**src/rtl/demux_pkg.sv**
```systemverilog
// Shared constants and helpers for the 1-to-N stream demultiplexer.
//   MODE_ROUTE / MODE_BCAST : values of the mode input
//   DROP_W                  : width of the dropped-transfer counter
//   calc_sel_w()            : channel-select width, never less than one bit
package demux_pkg;

  localparam logic MODE_ROUTE = 1'b0;
  localparam logic MODE_BCAST = 1'b1;

  localparam int unsigned DROP_W = 8;

  // max(1, ceil(log2(n)))
  function automatic int unsigned calc_sel_w(input int unsigned n);
    return (n <= 2) ? 1 : $clog2(n);
  endfunction

endpackage

```
**src/rtl/demux_chan_buf.sv**
```systemverilog
// One-entry output buffer for a single demux channel.
//   clk, rst_n : clock, asynchronous active-low reset
//   push       : load din (may coincide with pop for a bubble-free handoff)
//   pop        : downstream consumed the held entry
//   din        : payload to load
//   full       : entry is held
//   dout       : held payload (retains last value once empty)
module demux_chan_buf #(
  parameter int unsigned WIDTH = 8
) (
  input  logic             clk,
  input  logic             rst_n,
  input  logic             push,
  input  logic             pop,
  input  logic [WIDTH-1:0] din,
  output logic             full,
  output logic [WIDTH-1:0] dout
);

  // Push wins over pop so a same-cycle pop-and-push keeps the entry full.
  always_ff @(posedge clk or negedge rst_n) begin
    if (!rst_n) begin
      full <= 1'b0;
      dout <= '0;
    end else if (push) begin
      full <= 1'b1;
      dout <= din;
    end else if (pop) begin
      full <= 1'b0;
    end
  end

endmodule

```
**src/rtl/demux_1xn_stream.sv**
```systemverilog
// 1-to-N valid/ready stream demultiplexer with per-channel one-entry buffers.
//   clk, rst_n : clock, asynchronous active-low reset
//   sel        : destination channel index (0 = first channel)
//   mode       : MODE_ROUTE sends to sel, MODE_BCAST loads every channel
//   in_valid / in_ready / in_data    : upstream handshake and payload
//   out_valid / out_ready / out_data : per-channel handshakes, channel k at
//                                      out_data[k*WIDTH +: WIDTH]
//   err        : sticky, an accepted routed transfer had an out-of-range sel
//   err_clr    : synchronous clear of err and drop_cnt
//   drop_cnt   : dropped transfers, saturating at 255
module demux_1xn_stream
  import demux_pkg::*;
#(
  parameter  int unsigned N_OUT = 5,
  parameter  int unsigned WIDTH = 8,
  localparam int unsigned SEL_W = calc_sel_w(N_OUT)
) (
  input  logic                   clk,
  input  logic                   rst_n,
  input  logic [SEL_W-1:0]       sel,
  input  logic                   mode,
  input  logic                   in_valid,
  output logic                   in_ready,
  input  logic [WIDTH-1:0]       in_data,
  output logic [N_OUT-1:0]       out_valid,
  input  logic [N_OUT-1:0]       out_ready,
  output logic [N_OUT*WIDTH-1:0] out_data,
  output logic                   err,
  input  logic                   err_clr,
  output logic [DROP_W-1:0]      drop_cnt
);

  logic [N_OUT-1:0] full;
  logic [N_OUT-1:0] pop;
  logic [N_OUT-1:0] writable;
  logic [N_OUT-1:0] sel_hit;
  logic [N_OUT-1:0] push;
  logic             sel_ok;
  logic             xfer;
  logic             drop;

  // Handshake and steering; in_ready is built without in_valid.
  always_comb begin
    sel_hit  = '0;
    push     = '0;
    drop     = 1'b0;
    in_ready = 1'b0;

    for (int unsigned k = 0; k < N_OUT; k++) begin
      sel_hit[k] = (32'(sel) == k);
    end
    // Constant-true when N_OUT is a power of two, so the drop path folds away.
    sel_ok   = (32'(sel) < N_OUT);
    pop      = full & out_ready;
    writable = ~full | pop;

    if (mode == MODE_BCAST) begin
      in_ready = &writable;
    end else if (sel_ok) begin
      in_ready = |(sel_hit & writable);
    end else begin
      in_ready = 1'b1;
    end

    xfer = in_valid & in_ready;
    if (xfer) begin
      if (mode == MODE_BCAST) begin
        push = '1;
      end else if (sel_ok) begin
        push = sel_hit;
      end else begin
        drop = 1'b1;
      end
    end
  end

  for (genvar k = 0; k < N_OUT; k++) begin : g_chan
    demux_chan_buf #(
      .WIDTH (WIDTH)
    ) u_buf (
      .clk   (clk),
      .rst_n (rst_n),
      .push  (push[k]),
      .pop   (pop[k]),
      .din   (in_data),
      .full  (full[k]),
      .dout  (out_data[k*WIDTH +: WIDTH])
    );
  end

  assign out_valid = full;

  // Sticky error and saturating drop counter; clear beats a simultaneous drop.
  always_ff @(posedge clk or negedge rst_n) begin
    if (!rst_n) begin
      err      <= 1'b0;
      drop_cnt <= '0;
    end else if (err_clr) begin
      err      <= 1'b0;
      drop_cnt <= '0;
    end else if (drop) begin
      err <= 1'b1;
      if (drop_cnt != '1) begin
        drop_cnt <= drop_cnt + DROP_W'(1);
      end
    end
  end

endmodule

```
**config.mk**
```make
export PLATFORM = asap7
export DESIGN_NAME = demux_1xn_stream
export DESIGN_NICKNAME = d
export VERILOG_FILES = /design/src/rtl/demux_pkg.sv /design/src/rtl/demux_chan_buf.sv /design/src/rtl/demux_1xn_stream.sv
export SDC_FILE = /design/constraint.sdc
export NUM_CORES = 1
export LEC_CHECK = 0
export BUFFER_PORTS_ARGS = -buffer_cell BUFx3_ASAP7_75t_R
export CAP_MARGIN = 10
export CORE_MARGIN = 1.5
export CORE_UTILIZATION = 50
export CORNER = BC
export CTS_BUF_LIST = BUFx8_ASAP7_75t_R BUFx16f_ASAP7_75t_R
export DETAILED_ROUTE_END_ITERATION = 6
export PLACE_DENSITY = 0.75
export SLEW_MARGIN = 20
export SYNTH_ARGS = -nofsm -noshare
export SYNTH_HDL_FRONTEND = slang
export SYNTH_SLANG_ARGS = --single-unit
```
**constraint.sdc**
```tcl
# times in ps, capacitances in fF
create_clock -name clk -period 230 [get_ports clk]
set_input_delay 11.5 -clock clk [delete_from_list [all_inputs] [get_ports clk]]
set_output_delay 11.5 -clock clk [all_outputs]
set_load 1 [all_outputs]
```
**asap7_excerpts/config.mk**
```make
# Some lines of asap7/config.mk
# A value set with ?= is a default, which the design's own settings replace.
export DONT_USE_CELLS          = *x1p*_ASAP7* *xp*_ASAP7*
export DONT_USE_CELLS          += SDF* ICG*
export PLACE_DENSITY ?= 0.60
export MIN_ROUTING_LAYER       ?= M2
export MIN_CLK_ROUTING_LAYER   ?= M4
export MAX_ROUTING_LAYER       ?= M7
```
**asap7_excerpts/tech.lef**
```lef
# Some lines of asap7/lef/asap7_tech_1x_201209.lef
LAYER M1
  TYPE ROUTING ;
  DIRECTION VERTICAL ;
  PITCH 0.036 ;
  WIDTH 0.018 ;
END M1
LAYER M2
  TYPE ROUTING ;
  DIRECTION HORIZONTAL ;
  WIDTH 0.018 ;
  PITCH 0.045 0.036 ;
END M2
LAYER M3
  TYPE ROUTING ;
  DIRECTION VERTICAL ;
  PITCH 0.036 ;
  WIDTH 0.018 ;
END M3
LAYER M4
  TYPE ROUTING ;
  DIRECTION HORIZONTAL ;
  PITCH 0.048 ;
  WIDTH 0.024 ;
END M4
LAYER M5
  TYPE ROUTING ;
  DIRECTION VERTICAL ;
  PITCH 0.048 ;
  WIDTH 0.024 ;
END M5
LAYER M6
  TYPE ROUTING ;
  DIRECTION HORIZONTAL ;
  PITCH 0.064 ;
  WIDTH 0.032 ;
END M6
LAYER M7
  TYPE ROUTING ;
  DIRECTION VERTICAL ;
  PITCH 0.064 ;
  WIDTH 0.032 ;
  TYPE ROUTING ;
  DIRECTION VERTICAL ;
END M7
# Some lines of asap7/lef/asap7sc7p5t_28_R_1x_220121a.lef
SITE asap7sc7p5t
  CLASS CORE ;
  SIZE 0.054 BY 0.270 ;
END asap7sc7p5t
```
**asap7_excerpts/setRC.tcl**
```tcl
# Some lines of asap7/setRC.tcl
# kohm/um and fF/um, for estimates until the routed wires are extracted.
set_layer_rc -layer M2 -resistance 4.62311E-02 -capacitance 1.84542E-01
set_layer_rc -layer M3 -resistance 3.63251E-02 -capacitance 1.53955E-01
set_layer_rc -layer M4 -resistance 2.03083E-02 -capacitance 1.89434E-01
set_layer_rc -layer M5 -resistance 1.93005E-02 -capacitance 1.71593E-01
set_layer_rc -layer M6 -resistance 1.18619E-02 -capacitance 1.76146E-01
set_layer_rc -layer M7 -resistance 1.25311E-02 -capacitance 1.47030E-01
set_wire_rc -signal -resistance 3.23151E-02 -capacitance 1.73323E-01
set_wire_rc -clock -resistance 5.13971E-02 -capacitance 1.44549E-01
```
**asap7_excerpts/cells.lib**
```liberty
/* Parts of the Liberty data used for synthesis and timing (excerpt, values as in the source).
   Cells: for some kinds of gate, the type with the most instances after synthesis (run 1). It also
   covers part of the worst setup path after synthesis (run 1). Delay tables are given for some arcs
   of that path. The other tables are samples, cut to their first index points. All files have the
   units and conditions of the first. Everything else is left out. */
/* asap7/lib/NLDM/asap7sc7p5t_AO_RVT_FF_nldm_211120.lib.gz */
library (asap7sc7p5t_AO_RVT_FF_nldm_211120) {
  delay_model : table_lookup;
  capacitive_load_unit (1,ff);
  leakage_power_unit : "1pW";
  time_unit : "1ps";
  voltage_unit : "1V";
  nom_temperature : 0;
  nom_voltage : 0.77;
  operating_conditions (PVT_0P77V_0C) {
    process : 1;
    temperature : 0;
    voltage : 0.77;
  }
  lu_table_template (delay_template_7x7_x1) {
    variable_1 : input_net_transition;
    variable_2 : total_output_net_capacitance;
  }
  power_lut_template (power_template_7x7_x1) {
    variable_1 : input_transition_time;
    variable_2 : total_output_net_capacitance;
  }
  cell (AO31x2_ASAP7_75t_R) {
    area : 0.23328;
    pin (Y) {
      direction : output;
      function : "(A1 * A2 * A3) + (B)";
      max_capacitance : 92.16;
      timing () {
        related_pin : "A3";
        timing_sense : positive_unate;
        timing_type : combinational;
        cell_rise (delay_template_7x7_x1) {
          index_1 ("5, 10, 20, 40, 80, 160, 320");
          index_2 ("1.44, 2.88, 5.76, 11.52, 23.04, 46.08, 92.16");
          values ( \
            "15.8934, 18.4485, 22.8346, 30.7953, 46.1536, 76.6226, 137.422", \
            "16.613, 19.1624, 23.5453, 31.5063, 46.8694, 77.3357, 138.136", \
            "17.8137, 20.3745, 24.7741, 32.7472, 48.108, 78.5734, 139.376", \
            "19.6127, 22.2168, 26.6674, 34.6951, 50.1074, 80.591, 141.391", \
            "22.3663, 25.028, 29.5413, 37.6199, 53.0977, 83.6898, 144.486", \
            "25.9488, 28.7685, 33.4408, 41.6313, 57.1166, 87.6706, 148.752", \
            "30.0452, 33.2188, 38.212, 46.7122, 62.4627, 93.2372, 154.196" \
          );
        }
      }
    }
    pin (A1) {
      direction : input;
      capacitance : 1.23661;
    }
    pin (A2) {
      direction : input;
      capacitance : 1.15767;
    }
    pin (A3) {
      direction : input;
      capacitance : 1.1476;
    }
    pin (B) {
      direction : input;
      capacitance : 0.995971;
    }
  }
  cell (AOI21x1_ASAP7_75t_R) {
    area : 0.11664;
    leakage_power () {
      value : 80.7926;
    }
    pin (Y) {
      direction : output;
      function : "(!A1 * !B) + (!A2 * !B)";
      max_capacitance : 23.04;
      internal_power () {
        related_pin : "B";
        when : "(!A1 * !A2)";
        rise_power (power_template_7x7_x1) {
          index_1 ("5, 10");
          index_2 ("0.36, 0.72");
          values ( \
            "0.3248, 0.329582", \
            "0.319334, 0.321987" \
          );
        }
      }
    }
    pin (A1) {
      direction : input;
      capacitance : 1.23979;
    }
    pin (A2) {
      direction : input;
      capacitance : 1.08977;
    }
    pin (B) {
      direction : input;
      capacitance : 1.24162;
    }
  }
}
/* asap7/lib/NLDM/asap7sc7p5t_INVBUF_RVT_FF_nldm_220122.lib.gz */
library (asap7sc7p5t_INVBUF_RVT_FF_nldm_211120) {
  cell (INVx1_ASAP7_75t_R) {
    area : 0.04374;
    leakage_power () {
      value : 32.6162;
    }
    pin (Y) {
      direction : output;
      function : "!A";
      max_capacitance : 46.08;
    }
    pin (A) {
      direction : input;
      capacitance : 0.683716;
    }
  }
}
/* asap7/lib/NLDM/asap7sc7p5t_SIMPLE_RVT_FF_nldm_211120.lib.gz */
library (asap7sc7p5t_SIMPLE_RVT_FF_nldm_250407) {
  lu_table_template (delay_template_7x7) {
    variable_1 : input_net_transition;
    variable_2 : total_output_net_capacitance;
  }
  cell (NAND2x1_ASAP7_75t_R) {
    area : 0.08748;
    cell_leakage_power : 73.0228;
    leakage_power () {
      value : 73.0228;
    }
    pin (Y) {
      direction : output;
      function : "(!A) + (!B)";
      max_capacitance : 46.08;
    }
    pin (A) {
      direction : input;
      capacitance : 1.07898;
    }
    pin (B) {
      direction : input;
      capacitance : 1.08055;
    }
  }
  cell (OR4x1_ASAP7_75t_R) {
    area : 0.10206;
    pin (Y) {
      direction : output;
      function : "(A) + (B) + (C) + (D)";
      max_capacitance : 46.08;
      timing () {
        related_pin : "A";
        timing_sense : positive_unate;
        timing_type : combinational;
        cell_fall (delay_template_7x7) {
          index_1 ("5, 10, 20, 40, 80, 160, 320");
          index_2 ("0.72, 1.44, 2.88, 5.76, 11.52, 23.04, 46.08");
          values ( \
            "21.6998, 24.5747, 29.284, 37.2037, 51.3206, 78.2612, 131.569", \
            "22.7491, 25.6279, 30.3266, 38.2458, 52.3677, 79.3021, 132.608", \
            "25.4538, 28.3186, 33.0125, 40.9382, 55.0602, 81.9959, 135.314", \
            "30.3312, 33.297, 38.0753, 46.0905, 60.2347, 87.1943, 140.498", \
            "37.6556, 40.5978, 45.3613, 53.4889, 67.9403, 95.1434, 148.431", \
            "48.9856, 52.0806, 56.9736, 65.1252, 79.5009, 106.748, 160.398", \
            "67.2928, 70.6477, 75.931, 84.2752, 98.6505, 125.812, 179.486" \
          );
        }
      }
    }
    pin (A) {
      direction : input;
      capacitance : 0.65693;
    }
    pin (B) {
      direction : input;
      capacitance : 0.613645;
    }
    pin (C) {
      direction : input;
      capacitance : 0.612334;
    }
    pin (D) {
      direction : input;
      capacitance : 0.630443;
    }
  }
}
/* asap7/lib/NLDM/asap7sc7p5t_SEQ_RVT_FF_nldm_220123.lib */
library (asap7sc7p5t_SEQ_RVT_FF_nldm_220123) {
  power_lut_template (passive_power_template_7x1) {
    variable_1 : input_transition_time;
  }
  cell (DFFASRHQNx1_ASAP7_75t_R) {
    area : 0.37908;
    leakage_power () {
      value : 190.671;
    }
    pin (QN) {
      direction : output;
      function : "IQN";
      max_capacitance : 46.08;
    }
    pin (CLK) {
      direction : input;
      capacitance : 0.503152;
      internal_power () {
        when : "(!D * !RESETN * !SETN * !QN)";
        rise_power (passive_power_template_7x1) {
          index_1 ("5, 10");
          values ( \
            "0.3345, 0.32966" \
          );
        }
      }
    }
    pin (D) {
      direction : input;
      capacitance : 0.623429;
    }
    pin (RESETN) {
      direction : input;
      capacitance : 0.802909;
    }
    pin (SETN) {
      direction : input;
      capacitance : 1.16446;
    }
    ff (IQN,IQNN) {
      clear : "!SETN";
      clocked_on : "CLK";
      next_state : "!D";
      preset : "!RESETN";
    }
  }
}
```
# == The excerpt's cells in the synthesized netlist (run 1) ==
# synth_cells_by_type
cell,count,total_area_um2
INVx1,60,2.624
DFFASRHQNx1,54,20.470
AOI21x1,35,4.082
NAND2x1,15,1.312
OR4x1,8,0.816
AO31x2,1,0.233
other types (24),109,14.099
total,282,43.638

# == Cell delays on the worst setup path before layout (run 1) ==
# OpenSTA, ideal clock, no wires.
# synth_path_start
path_kind,register to register
launch_clock_arrival_ps,0.0
# synth_path_arcs
cell,pins,edge_in_out,input_transition_ps,fanout,load_fF,arc_delay_ps
DFFASRHQNx1,CLK to QN,rise to fall,0.0,4,3.80,48.3
OR4x1,A to Y,fall to fall,31.2,1,1.33,30.7
AOI22x1,A2 to Y,fall to rise,13.5,1,1.15,11.9
AO31x2,A3 to Y,rise to rise,16.2,10,13.29,34.6
BUFx12f,A to Y,rise to rise,43.7,10,9.91,21.0
AOI211x1,A2 to Y,rise to fall,10.4,1,1.24,15.3
AOI21x1,B to Y,fall to rise,21.8,1,0.62,11.4
# synth_path_end
t_arrival_ps,173.1
t_required_ps,214.8
path_slack_ps,41.6

==> results of run 1 <==
[critical path, cell delays in order, from the launching register on]
cell	delay, ps
DFFASRHQNx1_ASAP7_75t_R	52
OR4x1_ASAP7_75t_R	31
AOI22x1_ASAP7_75t_R	13
AO31x2_ASAP7_75t_R	29
BUFx6f_ASAP7_75t_R	24
NAND2x1_ASAP7_75t_R	8
BUFx3_ASAP7_75t_R	14
[how the worst max path moves through the flow]
stage	start	end	slack, ps	cells past startpoint
3_5_place_dp	g_chan[4].u_buf.full	g_chan[3].u_buf.dout[4]	23	6
5_1_grt	g_chan[4].u_buf.full	in_ready	1	6
6_report	g_chan[4].u_buf.full	in_ready	5	6
3_3_place_gp	g_chan[4].u_buf.full	g_chan[3].u_buf.dout[3]	27	6
2_1_floorplan	g_chan[4].u_buf.full	g_chan[0].u_buf.dout[7]	42	6
4_1_cts	g_chan[4].u_buf.full	in_ready	0.7	6
[stage by stage]
stage                     power, µW  cells  utilization (%)  area, µm²
after floorplan                 660    335                -       46.0
after global placement          793    464             61.4       52.3
after detailed placement        797    464             61.4       52.3
after CTS                      1030    493             64.6       55.1
after global routing           1060    495             64.8       55.3
final                          1020    495             64.8       55.3
[Yosys cell counts]
cell type / n / area, µm²
INVx1_ASAP7_75t_R: 60 / 2.62
DFFASRHQNx1_ASAP7_75t_R: 54 / 20.5
AOI21x1_ASAP7_75t_R: 35 / 4.08
AOI211x1_ASAP7_75t_R: 32 / 5.60
NAND2x1_ASAP7_75t_R: 15 / 1.31
OA21x2_ASAP7_75t_R: 9 / 0.919
OR4x1_ASAP7_75t_R: 8 / 0.816
AO21x1_ASAP7_75t_R: 7 / 0.612
OR3x1_ASAP7_75t_R: 7 / 0.612
BUFx4f_ASAP7_75t_R: 6 / 0.700
OAI21x1_ASAP7_75t_R: 6 / 0.700
AND3x1_ASAP7_75t_R: 5 / 0.437
BUFx2_ASAP7_75t_R: 5 / 0.365
BUFx6f_ASAP7_75t_R: 5 / 0.729
NOR2x1_ASAP7_75t_R: 5 / 0.437
BUFx3_ASAP7_75t_R: 4 / 0.350
BUFx12f_ASAP7_75t_R: 3 / 0.787
OR5x1_ASAP7_75t_R: 3 / 0.350
OR2x2_ASAP7_75t_R: 2 / 0.175
AND2x2_ASAP7_75t_R: 1 / 0.0875
AO31x2_ASAP7_75t_R: 1 / 0.233
AOI22x1_ASAP7_75t_R: 1 / 0.146
BUFx5_ASAP7_75t_R: 1 / 0.117
NOR3x1_ASAP7_75t_R: 1 / 0.160
OA31x2_ASAP7_75t_R: 1 / 0.219
OAI22x1_ASAP7_75t_R: 1 / 0.146
OR3x4_ASAP7_75t_R: 1 / 0.131
OR4x2_ASAP7_75t_R: 1 / 0.117
TIEHIx1_ASAP7_75t_R: 1 / 0.0437
XNOR2x2_ASAP7_75t_R: 1 / 0.160
[power by group through the flow]
| stage | logic (µW) | registers (µW) | clock network [µW] |
|---|---|---|---|
| floorplan | 200 | 459 | 0 |
| global placement | 327 | 467 | 0 |
| detailed placement | 330 | 468 | 0 |
| CTS | 341 | 460 | 227 |
| global route | 360 | 463 | 234 |
| finish | 340 | 459 | 223 |
[state kept, by name (all words and copies together) (netlist names)]
signal	flops
g_chan.u_buf.dout	40
drop_cnt	8
g_chan.u_buf.full	5
err	1
[kinds of logic (layout without fill, tap and decap cells)]
logic type / Yosys count / count (layout)
AO/OA/AOI/OAI: 93 / 93
buffers and inverters: 84 / 176
flip-flops: 54 / 54
AND/OR/NAND/NOR: 49 / 49
other: 1 / 54
XOR/XNOR: 1 / 1
[cell usage in the layout, fill, tap and decap left out, types with 2 or more instances in the layout]
cell type	n
NAND2x1_ASAP7_75t_R	15
BUFx6f_ASAP7_75t_R	2
DFFASRHQNx1_ASAP7_75t_R	54
AO21x1_ASAP7_75t_R	7
OAI21x1_ASAP7_75t_R	6
OR5x1_ASAP7_75t_R	3
NOR2x1_ASAP7_75t_R	5
OA21x2_ASAP7_75t_R	9
AOI21x1_ASAP7_75t_R	35
OR4x1_ASAP7_75t_R	8
OR2x2_ASAP7_75t_R	2
BUFx8_ASAP7_75t_R	5
INVx1_ASAP7_75t_R	61
TIEHIx1_ASAP7_75t_R	54
BUFx2_ASAP7_75t_R	20
AOI211x1_ASAP7_75t_R	32
OR3x1_ASAP7_75t_R	6
AND3x1_ASAP7_75t_R	5
BUFx3_ASAP7_75t_R	86
[final cells by class]
class / instances / share of cell area, %
clock buffers: 5 / 1.58
clock inverters: 3 / 0.369
inverters: 60 / 4.75
multi-input cells: 143 / 31.6
flip-flops and latches: 54 / 37.0
well taps: 68 / 3.59
tie cells: 54 / 4.27
repair buffers: 108 / 16.8
[layer usage]
metal	routed length, µm	global-route usage, %	vias up	share of wire, %
M7	0	0	-	0
M6	0	0	0	0
M5	44	2.11	0	5.0
M4	90	2.32	49	10
M3	411	13.7	197	46
M2	338	17.2	1612	38
M1	-	-	1164	-
[repair_timing]
item,in CTS,in global routing
resized for setup,5,1
pin swaps,0,0
hold endpoints to repair,101,0
setup endpoints to repair,1,1
cloned,0,0
hold buffers,20,0
setup buffers,1,2
==> parameters.txt, run 1 <==
Parameter                              Value

Power and ir drop
  Proportion of power drawn by combinational gates ... 33.3%
  Lkg Pwr ... 0.0248 µW
  Switching Share ... 33.3%
  Power share of the sequential group ... 44.9%
  Power density relative to cell area ... 18500 nW/µm²
  Clock group share of total power ... 21.8%
  P_int ... 681 µW
  Net Switching ... 341 µW
  Peak ir drop on the vdd network ... 5.84 mV

Route
  Detailed-router iteration count before antenna repair ... 2
  Wirelength per Cell ... 1.79 µm
  Number of remaining DRC errors ... 0
  Final routed wirelength across all metal layers ... 884 µm
  Number of DRC markers after the initial detailed-route iteration ... 81
  Vias per cell ... 6.11
  Remaining antenna violation count ... 0
  Total number of vias ... 3022

Cells and area
  # diodes ... 0
  Layout cell share with drive strength beyond 1 ... 31.1%
  Area growth from synthesis to layout ... 26.6%
  Area taken by multi-input logic gates ... 17.5 µm²
  Sequential standard cell area ... 20.5 µm²
  Final #Nets ... 447
  Number of fillers in the final layout ... 499

Floorplanning
  Die Span Y ... 12.3 µm
  Cell row count ... 34
  Starting density of the core ... 51.2%
  Core Region ... 85.3 µm²
  Top Ports ... 76
  Total die area ... 152 µm²
  Die Wd ... 12.3 µm

Setup path
  Reg2reg setup slack ... 26 ps
  Critical path capture point type ... primary output
  Kind of critical path ... flip-flop to primary output
  Crit Reg-Reg Startpoint ... g_chan[4].u_buf.full
  CP Max Fanout ... 14
  Category of the worst setup path launch point ... flip-flop
  Length in cells of the worst reg-to-reg path ... 6
  Data arrival, critical path ... 213 ps
  Worst path required time ... 219 ps
  Terminus of the critical flop-to-flop path ... g_chan[0].u_buf.dout[2]

Hold path
  Worst Hold Path EP ... g_chan[3].u_buf.dout[7]
  Class of the worst hold path ... primary input to flip-flop
  Number of cells on the worst hold path ... 4
  Hold Path Origin ... in_data[7]

Run
  Max-cap violation count ... 0

STA
  Worst Clk Skew ... 3.48 ps
  Setup_tns ... 0 ps
  Setup repair after global routing missed its margin ... no
  Fin. max-slew vios ... 0
  Setup violators final ... 0
  Worst slew slack as a fraction of its limit ... 61.5%
  Setup slack after layout ... 5.34 ps
  Final-layout worst hold slack ... -0.735 ps
  Final Hold Vio Count ... 7
  Actual transition at the worst max-transition pin ... 123 ps
  Final worst path period share ... 97.7%
  Maximum frequency from static timing analysis ... 4450 MHz
  Period minus WS final ... 225 ps

CTS
  Clock latency reported for the late side of the worst-skew pair ... 39 ps
  Root buf cell ... BUFx8_ASAP7_75t_R
  # clock sinks ... 54
  Clock-pin slew on the worst setup and hold paths ... 20 ps
  CTS H-tree depth ... 2
  Number of buffers on the longest clock path ... 2
  CTS tree ... done
  Clock buffer count from CTS ... 5

Synth
  Sequential share of the synthesized area ... 46.9%
  Seq cells post-synth ... 54
  Total number of yosys warnings ... 1
  Main combinational cell family by area after synthesis ... compound AO/OA/AOI/OAI gates
  Post-synthesis instance area ... 43.6 µm²
  Average instance area after synthesis ... 0.155 µm²
  Adder and majority gate portion of the synthesized area ... 0%
  Xor/xnor share of the synthesized area ... 0.368%
  Distinct cell type count of the synthesized netlist ... 30
  Fraction of the mapped netlist area in simple logic gates ... 10.6%
  Share of the synthesized area in compound gates (AO/OA/AOI/OAI) ... 29.0%
  Cell count after synthesis ... 282

Place
  DP HPWL ... 672 µm
  Setup WS pre-CTS ... 22.7 ps
  Placer's final routability congestion estimate ... 0.553
  Input/output buffers ... 75

Outcome
  Run status ... finished with violations
  Violated checks ... negative hold slack

Global routing
  Largest net degree at the start of global routing ... 55
  Vias in the first global route ... 2825
  Gr usage total ... 7.21%
  Wire length of the first global-routing pass ... 1440 µm
  Grt ovf ... 0
(Power assumes the default switching activity.)
==> inputs of run 2 (changes only) <==
Settings changed: PLACE_DENSITY 0.75 to 0.78.
Clock period 230 ps to 190 ps, I/O delays scaled along.
==> run 2 against run 1 <==
  * The run ends with negative hold slack, negative setup slack unresolved
  * Register-to-register slack lost 36 ps
  * Worst hold slack gained 0.087 ps
  * Die area is the same
  * Critical path depth is the same
  * Highest routed layer unchanged
==> parameters.txt, run 2 (synthesis gave the netlist of run 1 again) <==
Parameter                              Value

Outcome
  Run status ... finished with violations
  Violated checks ... negative hold slack, negative setup slack

STA
  Final-layout worst hold slack ... -0.647 ps
  Worst Clk Skew ... 3.32 ps
  Setup repair after global routing missed its margin ... yes
  Final Hold Vio Count ... 3
  Actual transition at the worst max-transition pin ... 121 ps
  Maximum frequency from static timing analysis ... 4940 MHz
  Setup slack after layout ... -12.5 ps
  Period minus WS final ... 202 ps
  Worst slew slack as a fraction of its limit ... 62.3%
  Setup violators final ... 37
  Fin. max-slew vios ... 0
  Final worst path period share ... 107%

Route
  Total number of vias ... 3155
  Detailed-router iteration count before antenna repair ... 2
  Remaining antenna violation count ... 0
  Final routed wirelength across all metal layers ... 922 µm
  Number of DRC markers after the initial detailed-route iteration ... 49
  Vias per cell ... 6.01
  Number of remaining DRC errors ... 0
  Wirelength per Cell ... 1.76 µm

Cells and area
  Leading cell type in the layout, fill and taps excluded ... BUFx3_ASAP7_75t_R
  Sequential standard cell area ... 20.5 µm²
  Registers with the most flip-flops ... g_chan.u_buf.dout: 40 flops, drop_cnt: 8 flops, g_chan.u_buf.full: 5 flops
  Number of fillers in the final layout ... 465
  # diodes ... 0
  Final #Nets ... 477
  Post-route insts no fill ... 525
  Most frequent cells in the layout ... 101 x BUFx3_ASAP7_75t_R, 61 x INVx1_ASAP7_75t_R, 54 x DFFASRHQNx1_ASAP7_75t_R, 54 x TIEHIx1_ASAP7_75t_R, 35 x AOI21x1_ASAP7_75t_R
  Register name with the most flops ... g_chan.u_buf.dout
  Number of flip-flops in the largest register ... 40
  Area growth from synthesis to layout ... 34.1%
  Area taken by multi-input logic gates ... 17.5 µm²
  Layout cell share with drive strength beyond 1 ... 36.1%

Place
  Setup WS pre-CTS ... -1.82 ps
  DP HPWL ... 706 µm
  Input/output buffers ... 75
  Placer's final routability congestion estimate ... 0.557
  Count of placed standard cells including taps ... 485

Floorplanning
  Starting density of the core ... 51.2%
  Die Span Y ... 12.3 µm
  Total die area ... 152 µm²
  Cell row count ... 34
  Die Wd ... 12.3 µm
  Core Region ... 85.3 µm²
  Top Ports ... 76

Global routing
  Vias in the first global route ... 3086
  Largest net degree at the start of global routing ... 55
  Wire length of the first global-routing pass ... 1510 µm
  Grt ovf ... 0
  Gr usage total ... 7.51%

CTS
  Clock latency reported for the late side of the worst-skew pair ... 38 ps
  Root buf cell ... BUFx8_ASAP7_75t_R
  Number of buffers on the longest clock path ... 2
  CTS tree ... done
  Clock-pin slew on the worst setup and hold paths ... 17 ps
  Clock buffer count from CTS ... 5
  # clock sinks ... 54
  CTS H-tree depth ... 2

Setup path
  Data arrival, critical path ... 193 ps
  Kind of critical path ... flip-flop to primary output
  CP Max Fanout ... 9
  Critical path capture point type ... primary output
  Length in cells of the worst reg-to-reg path ... 8
  Category of the worst setup path launch point ... flip-flop
  Worst path required time ... 181 ps

Power and ir drop
  Power density relative to cell area ... 21800 nW/µm²
  Lkg Pwr ... 0.0289 µW
  Peak ir drop on the vdd network ... 6.21 mV

Hold path
  Class of the worst hold path ... primary input to asynchronous set/reset pin

Run
  Max-cap violation count ... 0
run 2: area by class of cell:
cell class / instances / area share [%]
clock buffer: 5 / 1.49
clock inverter: 3 / 0.349
inverter: 60 / 4.48
multi-input combinational: 143 / 30.0
sequential: 54 / 35.0
tap: 68 / 3.39
tie: 54 / 4.03
timing repair buffer: 138 / 21.3
run 2: repair_timing:
action / in CTS / in global routing
pin swaps: 6 / 9
setup buffers: 7 / 0
hold buffers: 22 / 2
endpoints found under the hold margin: 107 / 2
endpoints found under the setup margin: 31 / 37
gates cloned: 0 / 1
resized for setup: 4 / 3
run 2: power breakdown:
group          total [µW]  switching (µW)  internal (µW)
logic                 455             209            246
clock network         269             142            127
registers             553            69.7            484
total                1280             421            857
run 2: metrics by stage:
stage / hold slack, ps / TNS (ps) / power (µW) / instance area, µm² / utilization (%)
after floorplan: -7.40 / 0 / 798 / 46.0 / -
after global placement: 17.0 / 0 / 989 / 54.7 / 64.2
after detailed placement: 17.3 / -10.2 / 994 / 54.7 / 64.2
after CTS: 0.178 / -306 / 1280 / 58.2 / 68.3
after global routing: 0.395 / -444 / 1320 / 58.5 / 68.7
final: -0.647 / -267 / 1280 / 58.5 / 68.7
run 2: path summary, 6_finish.rpt:
path,startpoint,endpoint,slack (ps)
worst max-delay path,g_chan[1].u_buf.full,in_ready,-12
worst min-delay path,rst_n,g_chan[0].u_buf.dout[1],-0.6
worst max register to register,g_chan[4].u_buf.full,g_chan[0].u_buf.dout[2],-10
worst min register to register,g_chan[3].u_buf.dout[3],g_chan[3].u_buf.dout[3],39
max in group asynchronous,rst_n,drop_cnt[7],163
min in group clk,in_data[7],g_chan[3].u_buf.dout[7],-0.6
run 2: per-layer routing:
layer / global-route usage (%) / routed length, µm / vias up
M7: 0 / 0 / -
M5: 2.25 / 43 / 0
M2: 16.7 / 325 / 1690
M3: 15.4 / 466 / 192
M4: 2.26 / 88 / 49
M1: - / - / 1224
M6: 0 / 0 / 0
run 2: worst max-delay path, stage by stage, from the launching register on:
cell and delay [ps]:
DFFASRHQNx1_ASAP7_75t_R 46, NOR2x1_ASAP7_75t_R 15, OR4x2_ASAP7_75t_R 33, AO31x2_ASAP7_75t_R 19, BUFx6f_ASAP7_75t_R 17, NAND2x2_ASAP7_75t_R 10, BUFx3_ASAP7_75t_R 13
==> inputs of run 3 (changes only) <==
Settings changed: CORE_UTILIZATION 50 to 40, PLACE_DENSITY 0.78 to 0.65.
==> run 3 against run 2 <==
  * The flow still finishes with violations (negative hold slack, negative setup slack)
  * Sequential share of layout area decreased by 0.97 points
  * Final cell count increased by 3.0%
  * Total power increased by 2.5%
  * Design area increased by 2.9%
  * Clock power increased by 4%
  * Non-clock buffer count increased by 8
  * Sequential power about the same
  * Clock skew decreased by 0.60 ps
  * Maximum frequency increased by 0.78%
  * Register-to-register slack about the same
  * Worst hold slack got worse by 4.2 ps
  * Largest cell class unchanged
  * Highest routed layer unchanged
==> parameters.txt, run 3 (synthesis gave the netlist of run 1 again) <==
Parameter                              Value

STA
  Setup slack after layout ... -10.9 ps
  Maximum frequency from static timing analysis ... 4980 MHz
  Final worst path period share ... 106%
  Fin. max-slew vios ... 0
  Setup repair after global routing missed its margin ... yes
  Worst Clk Skew ... 2.72 ps
  Period minus WS final ... 201 ps
  Final Hold Vio Count ... 4
  Setup_tns ... -198 ps
  Worst slew slack as a fraction of its limit ... 57.6%
  Actual transition at the worst max-transition pin ... 136 ps
  Setup violators final ... 32
  Final-layout worst hold slack ... -4.80 ps

CTS
  Clock-pin slew on the worst setup and hold paths ... 15 ps
  Root buf cell ... BUFx8_ASAP7_75t_R
  CTS H-tree depth ... 2
  Clock buffer count from CTS ... 5
  Number of buffers on the longest clock path ... 2
  # clock sinks ... 54
  Clock latency reported for the late side of the worst-skew pair ... 39 ps
  CTS tree ... done

Power and ir drop
  Lkg Pwr ... 0.0303 µW
  Total power of the final layout ... 1310 µW
  P_int ... 878 µW
  Switching Share ... 33.0%
  Clock group share of total power ... 21.3%
  Peak ir drop on the vdd network ... 7.91 mV
  Power density relative to cell area ... 21700 nW/µm²
  Power share of the sequential group ... 42.3%
  Net Switching ... 431 µW
  Proportion of power drawn by combinational gates ... 36.4%

Setup path
  Dominant delay contributor by cell family on the critical path ... flip-flops
  Cell occurring most often along the worst timing path ... BUFx3_ASAP7_75t_R
  Slowest CP cell ... DFFASRHQNx1_ASAP7_75t_R
  Crit Reg-Reg Startpoint ... g_chan[4].u_buf.full
  Length in cells of the worst reg-to-reg path ... 8
  CP Max Fanout ... 5
  Kind of critical path ... flip-flop to primary output
  Category of the worst setup path launch point ... flip-flop
  Terminus of the critical flop-to-flop path ... g_chan[0].u_buf.dout[6]
  Critical path capture point type ... primary output
  Reg2reg setup slack ... -10 ps
  Crit path buffers/inverters ... 3
  Data arrival, critical path ... 191 ps
  Delay of the slowest cell on the worst path ... 47 ps
  Worst path required time ... 181 ps
  Critical-path cell list ... BUFx3 > OR2x2 > AOI22x1 > AO31x2 > BUFx6f > NAND2x2 > BUFx3

Route
  Final routed wirelength across all metal layers ... 961 µm
  Detailed-router iteration count before antenna repair ... 3
  Routed length on M3 ... 473 µm
  Detail Route M4 WL ... 75 µm
  Routed length on M2 ... 359 µm
  Number of remaining DRC errors ... 0
  Vias per cell ... 5.96
  Total number of vias ... 3224
  Number of DRC markers after the initial detailed-route iteration ... 28
  Wirelength per Cell ... 1.78 µm
  Remaining antenna violation count ... 0

Global routing
  Gr usage total ... 6.46%
  Largest net degree at the start of global routing ... 55
  Vias in the first global route ... 3033
  Grt ovf ... 0
  Wire length of the first global-routing pass ... 1520 µm

Place
  Setup WS pre-CTS ... 0.785 ps
  Count of placed standard cells including taps ... 489
  Placer's final routability congestion estimate ... 0.529
  DP HPWL ... 693 µm
  Input/output buffers ... 75

Cells and area
  Number of fillers in the final layout ... 584
  Registers with the most flip-flops ... g_chan.u_buf.dout: 40 flops, drop_cnt: 8 flops, g_chan.u_buf.full: 5 flops
  Area growth from synthesis to layout ... 38.0%
  Most frequent cells in the layout ... 100 x BUFx3_ASAP7_75t_R, 60 x INVx1_ASAP7_75t_R, 54 x DFFASRHQNx1_ASAP7_75t_R, 54 x TIEHIx1_ASAP7_75t_R, 35 x AOI21x1_ASAP7_75t_R
  Fraction of the core area covered by cells at the end of the flow ... 56.3%
  # diodes ... 0
  Number of flip-flops in the largest register ... 40
  Post-route insts no fill ... 541
  Final #Nets ... 485
  Area taken by multi-input logic gates ... 17.5 µm²
  Leading cell type in the layout, fill and taps excluded ... BUFx3_ASAP7_75t_R
  Layout cell share with drive strength beyond 1 ... 37.2%
  Register name with the most flops ... g_chan.u_buf.dout
  Sequential standard cell area ... 20.5 µm²

Outcome
  Violated checks ... negative hold slack, negative setup slack
  Run status ... finished with violations

Floorplanning
  Die Span Y ... 13.4 µm
  Core Region ... 107 µm²
  Starting density of the core ... 40.8%
  Cell row count ... 38
  Die Wd ... 13.4 µm
  Top Ports ... 76
  Total die area ... 181 µm²

Run
  Max-cap violation count ... 0

Hold path
  Class of the worst hold path ... primary input to asynchronous set/reset pin
==> run 3: changes by cell type in the layout (fill, tap and decap cells not counted), sizes merged <==
cell / before / now
BUF: 143 / 151
==> run 3: worst max-delay path by stage <==
stage | cells past startpoint | endpoint | startpoint
5_1_grt | 7 | in_ready | g_chan[0].u_buf.full
3_5_place_dp | 6 | g_chan[0].u_buf.dout[3] | g_chan[4].u_buf.full
4_1_cts | 7 | in_ready | g_chan[0].u_buf.full
6_report | 7 | in_ready | g_chan[0].u_buf.full
2_1_floorplan | 6 | g_chan[0].u_buf.dout[7] | g_chan[4].u_buf.full
3_3_place_gp | 6 | g_chan[0].u_buf.dout[0] | g_chan[4].u_buf.full
==> run 3: through the flow <==
step | hold WS (ps) | instance area, µm²
detailed placement | 17.4 | 54.6
floorplan | -7.40 | 46.0
global route | 0.0495 | 60.2
CTS | 0.118 | 58.6
finish | -4.80 | 60.2
global placement | 16.9 | 54.6
==> run 3: timing repair <==
item | CTS | global route
hold endpoints to repair | 106 | 3
pin swaps | 18 | 9
cloned | 0 | 2
hold buffers | 25 | 3
setup buffers | 7 | 7
endpoints found under the setup margin | 18 | 37
resized for setup | 4 | 8
==> run 3: power groups by stage <==
stage / Clock [µW] / Sequential [µW] / Combinational [µW]
after global placement: 0 / 564 / 422
final: 279 / 554 / 476
after floorplan: 0 / 556 / 242
after CTS: 284 / 555 / 458
after detailed placement: 0 / 564 / 424
after global routing: 295 / 560 / 505
==> run 3: metal layers <==
metal  vias up  part of all wire (%)  track usage, %
M4          62                   7.8            1.74
M3         191                    49            13.2
M6           0                     0               0
M1        1240                     -               -
M5           0                   5.5            2.46
M2        1731                    37            14.1
M7           -                     0               0
==> run 3: layout make-up <==
type / instances / share of cell area, %
clock buffer: 5 / 1.45
clock inverter: 3 / 0.412
inverter: 60 / 4.36
multi-input combinational: 143 / 29.1
sequential: 54 / 34.0
tap: 76 / 3.68
tie: 54 / 3.92
timing repair buffer: 146 / 23.1
